===== config.mk =====
export PLATFORM = ihp-sg13g2
export DESIGN_NAME = noc_recv_endpoint
export DESIGN_NICKNAME = d
export VERILOG_FILES = /design/src/rtl/noc_recv_endpoint.sv
export SDC_FILE = /design/constraint.sdc
export NUM_CORES = 1
export LEC_CHECK = 0
export BUFFER_PORTS_ARGS = -buffer_cell sg13g2_buf_2
export CAP_MARGIN = 20
export CORE_ASPECT_RATIO = 0.6
export CORE_MARGIN = 35
export CORE_UTILIZATION = 30
export DETAILED_ROUTE_END_ITERATION = 10
export PLACE_DENSITY = 0.51
export SLEW_MARGIN = 30
export SYNTH_ARGS = -nofsm -noshare
export SYNTH_HDL_FRONTEND = slang
export SYNTH_SLANG_ARGS = --single-unit

===== constraint.sdc =====
create_clock -name CLK -period 2.3 [get_ports CLK]
set_clock_uncertainty 0.15 [all_clocks]
set_input_delay 0.46 -clock CLK [delete_from_list [all_inputs] [get_ports CLK]]
set_output_delay 0.46 -clock CLK [all_outputs]
set_load 0.01 [all_outputs]

===== src/rtl/noc_recv_endpoint.sv =====
// Ejection endpoint: buffers network flits per VC and delivers whole packets to the client, round-robin across VCs.
// Optional destination check enabled by defining NOC_RECV_DEST_CHECK_EN.
module noc_recv_endpoint #(
    parameter int          DEPTH   = 4,
    parameter logic [1:0]  NODE_ID = 2'd0
) (
    input  logic        CLK,
    input  logic        RST,
    output logic        net_get_en,
    input  logic [20:0] net_flit,
    output logic        net_nonfull_en,
    output logic [1:0]  net_nonfull,
    output logic        out_valid,
    output logic [15:0] out_data,
    output logic        out_vc,
    output logic        out_tail,
    input  logic        out_ready,
    output logic        err_overflow,
    output logic        err_dest
);
    // state  | meaning
    // IDLE   | round-robin between VCs, selection held while an offer is pending
    // LOCKED | mid-packet, only lockVc is presented until its tail is taken

    localparam int AW = $clog2(DEPTH);
    localparam logic [AW:0] DEPTH_W = (AW+1)'(DEPTH);
    localparam logic [AW:0] TWO     = (AW+1)'(2);
    localparam logic [AW:0] ONE     = (AW+1)'(1);

    typedef enum logic {IDLE, LOCKED} arbState_t;

    arbState_t   state, stateNext;
    logic        lockVc, lockVcNext;
    logic        rrPtr, rrNext;
    logic        holdValid, holdNext;
    logic        holdVc, holdVcNext;
    logic        running;

    logic [AW:0] wrPtr [2];
    logic [AW:0] rdPtr [2];
    logic [AW:0] freeSlots [2];
    logic [16:0] mem [2][DEPTH];

    logic [1:0]  empty, full, pop;
    logic        sel, selValid, handshake;
    logic [16:0] head;
    logic        inValid, pushVc, accept, overflow;

    assign net_get_en     = running;
    assign net_nonfull_en = running;
    assign inValid        = running && net_flit[20];
    assign pushVc         = net_flit[16];
    // A full FIFO still takes a flit when its head leaves in the same cycle.
    assign overflow       = inValid && full[pushVc] && !pop[pushVc];
    assign accept         = inValid && !overflow;

    always_comb begin
        for (int v = 0; v < 2; v++) begin
            empty[v]       = (wrPtr[v] == rdPtr[v]);
            full[v]        = (wrPtr[v][AW] != rdPtr[v][AW]) &&
                             (wrPtr[v][AW-1:0] == rdPtr[v][AW-1:0]);
            freeSlots[v]   = DEPTH_W - (wrPtr[v] - rdPtr[v]);
            net_nonfull[v] = running && (freeSlots[v] >= TWO);
        end
    end

    always_comb begin
        stateNext  = state;
        lockVcNext = lockVc;
        rrNext     = rrPtr;
        holdNext   = holdValid;
        holdVcNext = holdVc;
        sel        = 1'b0;
        selValid   = 1'b0;
        pop        = 2'b00;

        if (state == LOCKED) begin
            sel      = lockVc;
            selValid = !empty[lockVc];
        end else if (holdValid) begin
            sel      = holdVc;
            selValid = 1'b1;
        end else begin
            sel      = empty[rrPtr] ? !rrPtr : rrPtr;
            selValid = |(~empty);
        end

        head      = mem[sel][rdPtr[sel][AW-1:0]];
        handshake = selValid && out_ready;
        if (handshake) begin
            pop[sel] = 1'b1;
        end

        if (handshake) begin
            holdNext = 1'b0;
            if (state == IDLE) begin
                rrNext = !sel;
                if (!head[16]) begin
                    stateNext  = LOCKED;
                    lockVcNext = sel;
                end
            end else if (head[16]) begin
                rrNext    = !lockVc;
                stateNext = IDLE;
            end
        end else if (state == IDLE && selValid) begin
            holdNext   = 1'b1;
            holdVcNext = sel;
        end

        out_valid = selValid;
        out_vc    = selValid ? sel : 1'b0;
        out_tail  = selValid ? head[16] : 1'b0;
        out_data  = selValid ? head[15:0] : 16'h0000;
    end

    always_ff @(posedge CLK or posedge RST) begin
        if (RST) begin
            state     <= IDLE;
            lockVc    <= 1'b0;
            rrPtr     <= 1'b0;
            holdValid <= 1'b0;
            holdVc    <= 1'b0;
        end else begin
            state     <= stateNext;
            lockVc    <= lockVcNext;
            rrPtr     <= rrNext;
            holdValid <= holdNext;
            holdVc    <= holdVcNext;
        end
    end

    always_ff @(posedge CLK or posedge RST) begin
        if (RST) begin
            running      <= 1'b0;
            err_overflow <= 1'b0;
            for (int v = 0; v < 2; v++) begin
                wrPtr[v] <= '0;
                rdPtr[v] <= '0;
            end
        end else begin
            running      <= 1'b1;
            err_overflow <= err_overflow | overflow;
            for (int v = 0; v < 2; v++) begin
                if (accept && (pushVc == 1'(v))) begin
                    wrPtr[v] <= wrPtr[v] + ONE;
                end
                if (pop[v]) begin
                    rdPtr[v] <= rdPtr[v] + ONE;
                end
            end
        end
    end

    // Storage carries no reset; occupancy pointers alone define what is valid.
    always_ff @(posedge CLK) begin
        if (accept) begin
            mem[pushVc][wrPtr[pushVc][AW-1:0]] <= {net_flit[19], net_flit[15:0]};
        end
    end

`ifdef NOC_RECV_DEST_CHECK_EN
    logic errDestReg;
    always_ff @(posedge CLK or posedge RST) begin
        if (RST) begin
            errDestReg <= 1'b0;
        end else if (inValid && (net_flit[18:17] != NODE_ID)) begin
            errDestReg <= 1'b1;
        end
    end
    assign err_dest = errDestReg;
`else
    logic [1:0] unusedDest;
    assign unusedDest = net_flit[18:17] ^ NODE_ID;
    assign err_dest   = 1'b0;
`endif

endmodule


==> flow_metrics.env, run 1 <==
export IMPL_status="finished with violations"
export IMPL_violations="fanout limit, setup timing"
export IMPL_io_buffers=45
export IMPL_power_density_nw_per_um2=831
export IMPL_wirelength_um=26700
export IMPL_worst_setup_path_end_kind="output port"
export IMPL_drt_pass1_iterations=4
export IMPL_clockBufferDepth=3
export IMPL_multiInputGateArea_um2=5650
export IMPL_drc=0
export IMPL_n_fill_cell=2769
export IMPL_grt_antenna_before_repair=0
export IMPL_antenna_cells=0
export IMPL_yosys_top_cells_count="dfrbpq_1, mux2_1, a21oi_1, nor2b_1, buf_1"
export IMPL_synth_top_area_share=0.541
export IMPL_chipHeight_um=237
export IMPL_leakage_uw=1.84
export IMPL_htree_levels=5
export IMPL_synth_seq_cells=155
export IMPL_hold_viol=0
export IMPL_path_max_fanout=5
export IMPL_timing_final_ws_setup_ps=-87.1
export IMPL_cts_root_buf="buf_16"
export IMPL_rr_startpoint="rdPtr[2]"
export IMPL_vias=4837
export IMPL_coreArea_um2=45300
export IMPL_syn_to_final_growth_pct=28.0
export IMPL_post_synth_top_count_cell="dfrbpq_1"
export IMPL_hold_buffers=0
export IMPL_placed_cell_area_um2=15400
export IMPL_num_tap_cells=0
export IMPL_synth_top_area_cell="dfrbpq_1"
export IMPL_avgSynthCellArea_um2=22.1
export IMPL_finalMaxSlewViolations=0
export IMPL_drv_fanout=1
export IMPL_hold_path_class="reg -> reg"
export IMPL_relSlewSlack=0.862
export IMPL_yosysSeqAreaShare=0.541
export IMPL_first_iter_violations=137
export IMPL_path_class="reg -> out"
export IMPL_rsz0062_at_grt="true"
export IMPL_worst_pin_slew_ps=347
export IMPL_finalCriticalPeriod_ps=2390
export IMPL_viasPerCell=5.43
export IMPL_gp_congestion=0.472
export IMPL_ys_flop_type="dfrbpq_1"
export IMPL_setup_worst_path_start="rdPtr[2]"
export IMPL_synth_distinct_cells=33
export IMPL_fin_nets=911
export IMPL_grt_pass1_wl_um=39400
export IMPL_ant_nets=0
export IMPL_rows=43
export IMPL_period_share=1.04
export IMPL_syn_area_um2=14000
export IMPL_clk_pin_slew_ps=20
export IMPL_total_power_uw=14900
export IMPL_dp_hpwl_um=19200
export IMPL_synthCells=634
export IMPL_drive_gt1_frac=0.178
export IMPL_cp_required_ps=1690
export IMPL_start_util=0.309
export IMPL_tritoncts="done"
export IMPL_grt_pass1_vias=5421
export IMPL_start_kind="register"
export IMPL_die_area_um2=82900
export IMPL_cts_buffers=49
export IMPL_grt_max_degree=17
export IMPL_insertion_delay_ps=290
export IMPL_clock_sinks=155
export IMPL_yosys_warnings=1
export IMPL_io_pins=49
export IMPL_overflow=0
export IMPL_maxCapViolations=0
export IMPL_ir_worst_vdd_mv=13.2
export IMPL_regArea_um2=7600
export IMPL_holdCritStartpoint="wrPtr[5]"
export IMPL_worstPathArrival_ps=1780
export IMPL_synthTopCellsByArea="dfrbpq_1, mux2_1, mux4_1"
export IMPL_wl_per_cell_um=30.0
export IMPL_die_x_um=349
export IMPL_gr_usage_all_layers=0.0427
export IMPL_setup_viol=16
export IMPL_finalInstanceArea_um2=18000
export IMPL_max_freq_mhz=419
==> layout make-up <==
cell class / instances / share of cell area
multi-input cells: 403 / 0.314
clock buffers: 49 / 0.124
repair buffers: 130 / 0.0779
inverters: 10 / 0.00313
flip-flops and latches: 155 / 0.423
clock inverters: 5 / 0.00152
tie cells: 138 / 0.0558
==> state kept, by name, summed over array words and instances, names as in the netlist <==
name,cells
holdVc,1
rrPtr,1
lockVc,1
net_get_en,1
holdValid,1
wrPtr,6
state,1
err_overflow,1
rdPtr,6
mem,136
==> repair_timing <==
item,CTS,global route
pin swaps,5,8
setup buffers,6,8
resized for setup,25,17
endpoints found under the setup margin,22,105
==> layer usage <==
layer   global-route usage  wire [um]
Metal3              0.0833      14100
Metal4                   0         91
Metal5                   0          0
Metal2              0.0875      12500
==> power by group <==
part | switching, uW | total [uW] | internal (uW)
Combinational | 2090 | 4830 | 2740
Sequential | 432 | 5860 | 5430
Clock | 1130 | 4220 | 3090
==> final timing paths <==
| kind | to | slack (ps) | cells after the start |
|---|---|---|---|
| setup / recovery | out_data[1] | -90 | 10 |
| hold / removal | wrPtr[5] | 130 | 1 |
| setup reg to reg | mem[0][63] | 130 | 12 |
| hold reg to reg | wrPtr[5] | 130 | 1 |
| max in group asynchronous | wrPtr[4] | 1310 | 3 |
| min in group asynchronous | lockVc | 380 | 2 |
==> cells in the final DEF (no fill, tap or decap), types with 4 or more instances in the layout <==
cell type	count
nor2_2	12
dfrbpq_2	5
or3_1	4
xnor2_1	11
inv_1	14
xor2_1	7
nand2b_1	23
nor2b_1	50
and2_1	7
nor3_1	5
buf_4	7
a21oi_1	50
a221oi_1	4
nand2_1	10
nand3_1	5
buf_8	11
buf_1	48
a21o_1	4
buf_2	61
mux4_1	18
o21ai_1	22
mux2_1	138
tiehi	137
nor2_1	18
buf_16	52
dfrbpq_1	150
==> logic make-up after synthesis <==
| family | count (synthesis) | synth area share |
|---|---|---|
| other | 2 | 0.00103 |
| xor gates and xnor gates | 18 | 0.0186 |
| DFF | 155 | 0.541 |
| muxes | 158 | 0.230 |
| and+or+nand+nor | 146 | 0.0953 |
| AOI/OAI and AO/OA | 81 | 0.0551 |
| buffers and inverters | 74 | 0.0585 |
==> metrics by stage <==
stage	cells	setup TNS, ps	util	setup WS (ps)	hold slack (ps)
floorplan	770	0	-	112	118
global placement	822	0	0.340	1.22	125
detailed placement	822	0	0.340	2.83	127
CTS	882	-1500	0.392	-118	131
global route	890	-3510	0.396	-254	147
finish	890	-725	0.396	-87.1	129
==> worst max-delay path, cell delays in order (launching register included) <==
cell      delay, ps
dfrbpq_2        200
xor2_1          200
nor2_2           90
a221oi_1        150
buf_2           130
nor2_2           60
mux2_2          220
buf_8           110
mux4_1          140
nor2_2           90
buf_2           110
No activity file was read; power rests on OpenSTA's default activity.
==> inputs of run 2 (changes only) <==
- clock period: 2.3 -> 2.9 ns (I/O delays scaled with it)
==> run 2 against run 1 <==
Compared with the run above: the run ends with fanout limit unresolved; sequential share of layout area up 1.1 points; largest power group unchanged; combinational power down 29%; worst hold slack worse by 2.5 ps; highest routed layer unchanged; final area down 2.7%; core utilization down 1.1 points; clock-buffer cell count unchanged; clock power down 21%; power down 23%; final cell count down 2.7%.
==> flow_metrics.env, run 2 (synthesis gave the netlist of run 1 again) <==
export IMPL_clk_pin_slew_ps=20
export IMPL_hold_path_class="reg -> reg"
export IMPL_n_fill_cell=2739
export IMPL_layout_common_cells="dfrbpq_1, mux2_1, tiehi"
export IMPL_worst_pin_slew_ps=447
export IMPL_syn_to_final_growth_pct=24.6
export IMPL_viasPerCell=5.50
export IMPL_drive_gt1_frac=0.141
export IMPL_drc=0
export IMPL_grt_pass1_wl_um=38700
export IMPL_tns_ps=0
export IMPL_power_density_nw_per_um2=654
export IMPL_die_area_um2=82900
export IMPL_dp_hpwl_um=19100
export IMPL_setup_worst_path_start="rdPtr[3]"
export IMPL_grt_max_degree=17
export IMPL_path_class="reg -> out"
export IMPL_gr_usage_all_layers=0.0420
export IMPL_antenna_cells=0
export IMPL_io_pins=49
export IMPL_holdCritStartpoint="err_overflow"
export IMPL_largest_register_ffs=136
export IMPL_io_buffers=45
export IMPL_cts_root_buf="buf_16"
export IMPL_insertion_delay_ps=290
export IMPL_first_iter_violations=95
export IMPL_path_buf_inv=2
export IMPL_grt_antenna_before_repair=0
export IMPL_ant_nets=0
export IMPL_cp_required_ps=2170
export IMPL_crit_family="simple AND/OR/NAND/NOR gates"
export IMPL_grt_pass1_vias=5359
export IMPL_finalMaxSlewViolations=0
export IMPL_die_x_um=349
export IMPL_swShare=0.245
export IMPL_drv_fanout=1
export IMPL_crit_top_cell="nor2_2"
export IMPL_final_common_cell="dfrbpq_1"
export IMPL_combPwrFrac=0.299
export IMPL_overflow=0
export IMPL_p_switching_uw=2800
export IMPL_drt_pass1_iterations=4
export IMPL_tritoncts="done"
export IMPL_rows=43
export IMPL_violations="fanout limit"
export IMPL_cts_buffers=49
export IMPL_metal2Wirelength_um=12300
export IMPL_status="finished with violations"
export IMPL_maxCapViolations=0
export IMPL_relSlewSlack=0.822
export IMPL_wl_per_cell_um=30.4
export IMPL_intPower_uw=8620
export IMPL_wirelength_um=26300
export IMPL_period_share=0.920
export IMPL_worstPathArrival_ps=1940
export IMPL_num_tap_cells=0
export IMPL_clock_sinks=155
export IMPL_dp_slack_ps=214
export IMPL_leakage_uw=1.87
export IMPL_start_util=0.309
export IMPL_route_metal3_wl_um=14000
export IMPL_htree_levels=5
export IMPL_timing_final_ws_setup_ps=233
export IMPL_clockBufferDepth=3
export IMPL_metal4_length_um=32
export IMPL_rsz0062_at_grt="false"
export IMPL_cp_slowest_cell="dfrbpq_1"
export IMPL_chipHeight_um=237
export IMPL_start_kind="register"
export IMPL_cp_cell_sequence="xor2_1 -> or3_1 -> a221oi_1 -> nor2_2 -> mux2_1 -> buf_4 -> mux4_1 -> nor2_2 -> buf_2"
export IMPL_vias=4761
export IMPL_setup_viol=0
export IMPL_finalCriticalPeriod_ps=2670
export IMPL_max_freq_mhz=375
export IMPL_coreArea_um2=45300
export IMPL_hold_viol=0
export IMPL_gp_congestion=0.468
export IMPL_worst_setup_path_end_kind="output port"
export IMPL_p_clk_frac=0.293
export IMPL_ir_worst_vdd_mv=7.47
export IMPL_seq_power_share=0.409
export IMPL_rr_startpoint="rdPtr[4]"
export IMPL_fin_nets=887
export IMPL_path_max_fanout=7
export IMPL_worst_path_largest_cell_delay_ps=250
==> run 2: path summary, 6_finish.rpt <==
kind                       slack (ps)  depth (start not counted)      endpoint
max in group asynchronous        1820                          3      rdPtr[3]
min in group asynchronous         510                          2         state
max                               230                          9   out_data[1]
min                               130                          1  err_overflow
max reg2reg                       310                         12     mem[0][0]
min reg2reg                       130                          1  err_overflow
==> run 2: metal layers <==
| layer | GRT usage | up-vias | share of wire |
|---|---|---|---|
| Metal1 | - | 2656 | - |
| Metal2 | 0.0838 | 2101 | 0.47 |
| Metal3 | 0.0838 | 4 | 0.53 |
| Metal4 | 0 | 0 | 0.0012 |
| Metal5 | 0 | - | 0 |
==> run 2: power by group through the flow <==
stage          combinational (uW)  sequential (uW)  clock [uW]
2_1_floorplan                2520             4540           0
3_5_place_dp                 3430             4690           0
6_report                     3410             4670        3340
5_1_grt                      3780             4750        3470
4_1_cts                      3470             4670        3380
3_3_place_gp                 3420             4690           0
==> run 2: cell type report <==
type                    instances  area, um2  area share
multi-input cells             403       5600       0.321
flip-flops and latches        155       7600       0.435
clock inverters                 5       27.2     0.00156
clock buffers                  49       2220       0.127
tie cells                     138       1000      0.0573
repair buffers                106        969      0.0554
inverters                      10       56.2     0.00322
==> run 2: what timing repair did <==
action	CTS	global route
cloned	0	0
endpoints found under the setup margin	12	28
setup buffers	1	3
hold buffers	0	0
pin swaps	1	3
resized for setup	5	6
==> run 2: per-stage QoR <==
step	hold WS [ps]	power [uW]	utilization	instances	cell area (um2)
after floorplan	118	7060	-	770	15000
after global placement	123	8110	0.334	808	15100
after detailed placement	125	8120	0.334	808	15100
after CTS	131	11500	0.384	863	17400
after global routing	143	12000	0.386	866	17500
final	126	11400	0.386	866	17500
==> inputs of run 3 (changes only) <==
--- a/config.mk
+++ b/config.mk
@@ -13,3 +13,2 @@
 export DETAILED_ROUTE_END_ITERATION = 10
-export PLACE_DENSITY = 0.51
 export SLEW_MARGIN = 30
==> constraint.sdc (replaced) <==
create_clock -name CLK -period 2.9 [get_ports CLK]
set_clock_uncertainty 0.15 [all_clocks]
set_input_delay 0.145 -clock CLK [delete_from_list [all_inputs] [get_ports CLK]]
set_output_delay 0.145 -clock CLK [all_outputs]
set_load 0.01 [all_outputs]
==> run 3 against run 2 <==
Compared with the run above: combinational power fell by 2%; final area rose by 1.0%; via count increased by 2.6%; the flow still finishes with violations (fanout limit); first-iteration DRC count increased by 80%; clock power barely moved; critical path type is now reg -> reg; non-clock buffer count increased by 16; core utilization is 0.40 points higher; power is 0.65% lower; worst hold slack got worse by 100 ps.
==> flow_metrics.env, run 3 (synthesis gave the netlist of run 1 again) <==
export IMPL_die_area_um2=82900
export IMPL_syn_to_final_growth_pct=25.9
export IMPL_vias=4887
export IMPL_start_util=0.309
export IMPL_finalCriticalPeriod_ps=2610
export IMPL_rr_startpoint="rdPtr[0]"
export IMPL_gp_congestion=0.477
export IMPL_hold_end="wrPtr[3]"
export IMPL_layout_common_cells="dfrbpq_1, mux2_1, tiehi"
export IMPL_leakage_uw=1.87
export IMPL_hold_depth=4
export IMPL_htree_levels=5
export IMPL_io_pins=49
export IMPL_worst_pin_slew_ps=487
export IMPL_coreArea_um2=45300
export IMPL_finalInstanceArea_um2=17700
export IMPL_num_tap_cells=0
export IMPL_rsz0062_at_grt="false"
export IMPL_rrSetupSlack_ps=290
export IMPL_overflow=0
export IMPL_path_class="reg -> reg"
export IMPL_viasPerCell=5.54
export IMPL_drt_pass1_iterations=4
export IMPL_fin_nets=903
export IMPL_worst_setup_path_end_kind="register"
export IMPL_insertion_delay_ps=290
export IMPL_antenna_cells=0
export IMPL_rows=43
export IMPL_cts_root_buf="buf_16"
export IMPL_timing_rr_end="mem[1][53]"
export IMPL_cp_required_ps=2920
export IMPL_ant_nets=0
export IMPL_holdCritStartpoint="net_flit[16]"
export IMPL_tns_ps=0
export IMPL_placedCellCount=805
export IMPL_grt_pass1_vias=5500
export IMPL_stdcell_count=882
export IMPL_chipHeight_um=237
export IMPL_violations="fanout limit"
export IMPL_tritoncts="done"
export IMPL_start_kind="register"
export IMPL_dp_hpwl_um=18900
export IMPL_finalMaxSlewViolations=0
export IMPL_drv_fanout=1
export IMPL_route_metal3_wl_um=13000
export IMPL_first_iter_violations=171
export IMPL_clockBufferDepth=3
export IMPL_largest_register_ffs=136
export IMPL_max_freq_mhz=383
export IMPL_clock_sinks=155
export IMPL_worstPathArrival_ps=2630
export IMPL_clk_pin_slew_ps=20
export IMPL_placed_cell_area_um2=15100
export IMPL_drive_gt1_frac=0.122
export IMPL_status="finished with violations"
export IMPL_grt_pass1_wl_um=38400
export IMPL_setup_viol=0
export IMPL_final_common_cell="dfrbpq_1"
export IMPL_gr_usage_all_layers=0.0404
export IMPL_grt_max_degree=17
export IMPL_metal2Wirelength_um=11900
export IMPL_utilization=0.390
export IMPL_hold_viol=0
export IMPL_cts_buffers=49
export IMPL_wirelength_um=25200
export IMPL_total_power_uw=11300
export IMPL_power_density_nw_per_um2=643
export IMPL_reg2regPathDepth=9
export IMPL_wl_per_cell_um=28.5
export IMPL_metal4_length_um=262
export IMPL_path_max_fanout=8
export IMPL_maxCapViolations=0
export IMPL_drc=0
export IMPL_io_buffers=45
export IMPL_relSlewSlack=0.806
export IMPL_die_x_um=349
export IMPL_n_fill_cell=2724
export IMPL_period_share=0.901
export IMPL_ir_worst_vdd_mv=7.01
export IMPL_grt_antenna_before_repair=0
export IMPL_hold_path_class="in -> reg"
run 3: final cells by class:
type / count / area (um2) / area share
tie: 138 / 1000 / 0.0567
clock inverter: 5 / 27.2 / 0.00154
inverter: 10 / 56.2 / 0.00319
clock buffer: 49 / 2220 / 0.126
timing repair buffer: 122 / 1160 / 0.0658
multi-input combinational: 403 / 5600 / 0.317
sequential: 155 / 7590 / 0.430
run 3: what timing repair did:
action                                  in CTS  in global routing
endpoints found under the hold margin      144                  0
setup buffers                                0                  3
hold buffers                                20                  0
endpoints found under the setup margin       0                  9
gates resized for setup                      0                  1
run 3: critical path, cell delays in order, from the launching register on:
cell,delay (ps)
dfrbpq_1,300
xnor2_1,180
and2_1,160
a221oi_1,130
nor4_2,310
a221oi_1,200
buf_1,220
nor4_2,300
buf_1,320
mux2_1,220
run 3: how the worst max path moves through the flow:
| stage | startpoint | to | depth (start not counted) |
|---|---|---|---|
| floorplan | wrPtr[4] | mem[1][10] | 14 |
| global placement | rdPtr[0] | mem[1][22] | 9 |
| detailed placement | rdPtr[0] | mem[1][22] | 9 |
| CTS | rdPtr[0] | mem[1][22] | 9 |
| global route | rdPtr[0] | out_data[9] | 9 |
| finish | rdPtr[0] | mem[1][53] | 9 |
run 3: power by group:
part / switching (uW) / internal (uW)
logic: 1530 / 1820
clock network: 868 / 2450
registers: 384 / 4300
total: 2780 / 8570
run 3: per-stage QoR:
| stage | hold slack (ps) | setup slack [ps] |
|---|---|---|
| 2_1_floorplan | 118 | 990 |
| 3_3_place_gp | 129 | 306 |
| 3_5_place_dp | 131 | 208 |
| 4_1_cts | 1.63 | 186 |
| 5_1_grt | 31.9 | 60.0 |
| 6_report | 23.8 | 287 |
run 3: layer usage:
metal   part of all wire  track usage  up-vias
Metal5                 0            0        -
Metal4             0.010            0        0
Metal3              0.52       0.0769       44
Metal2              0.47       0.0855     2151
Metal1                 -            -     2692
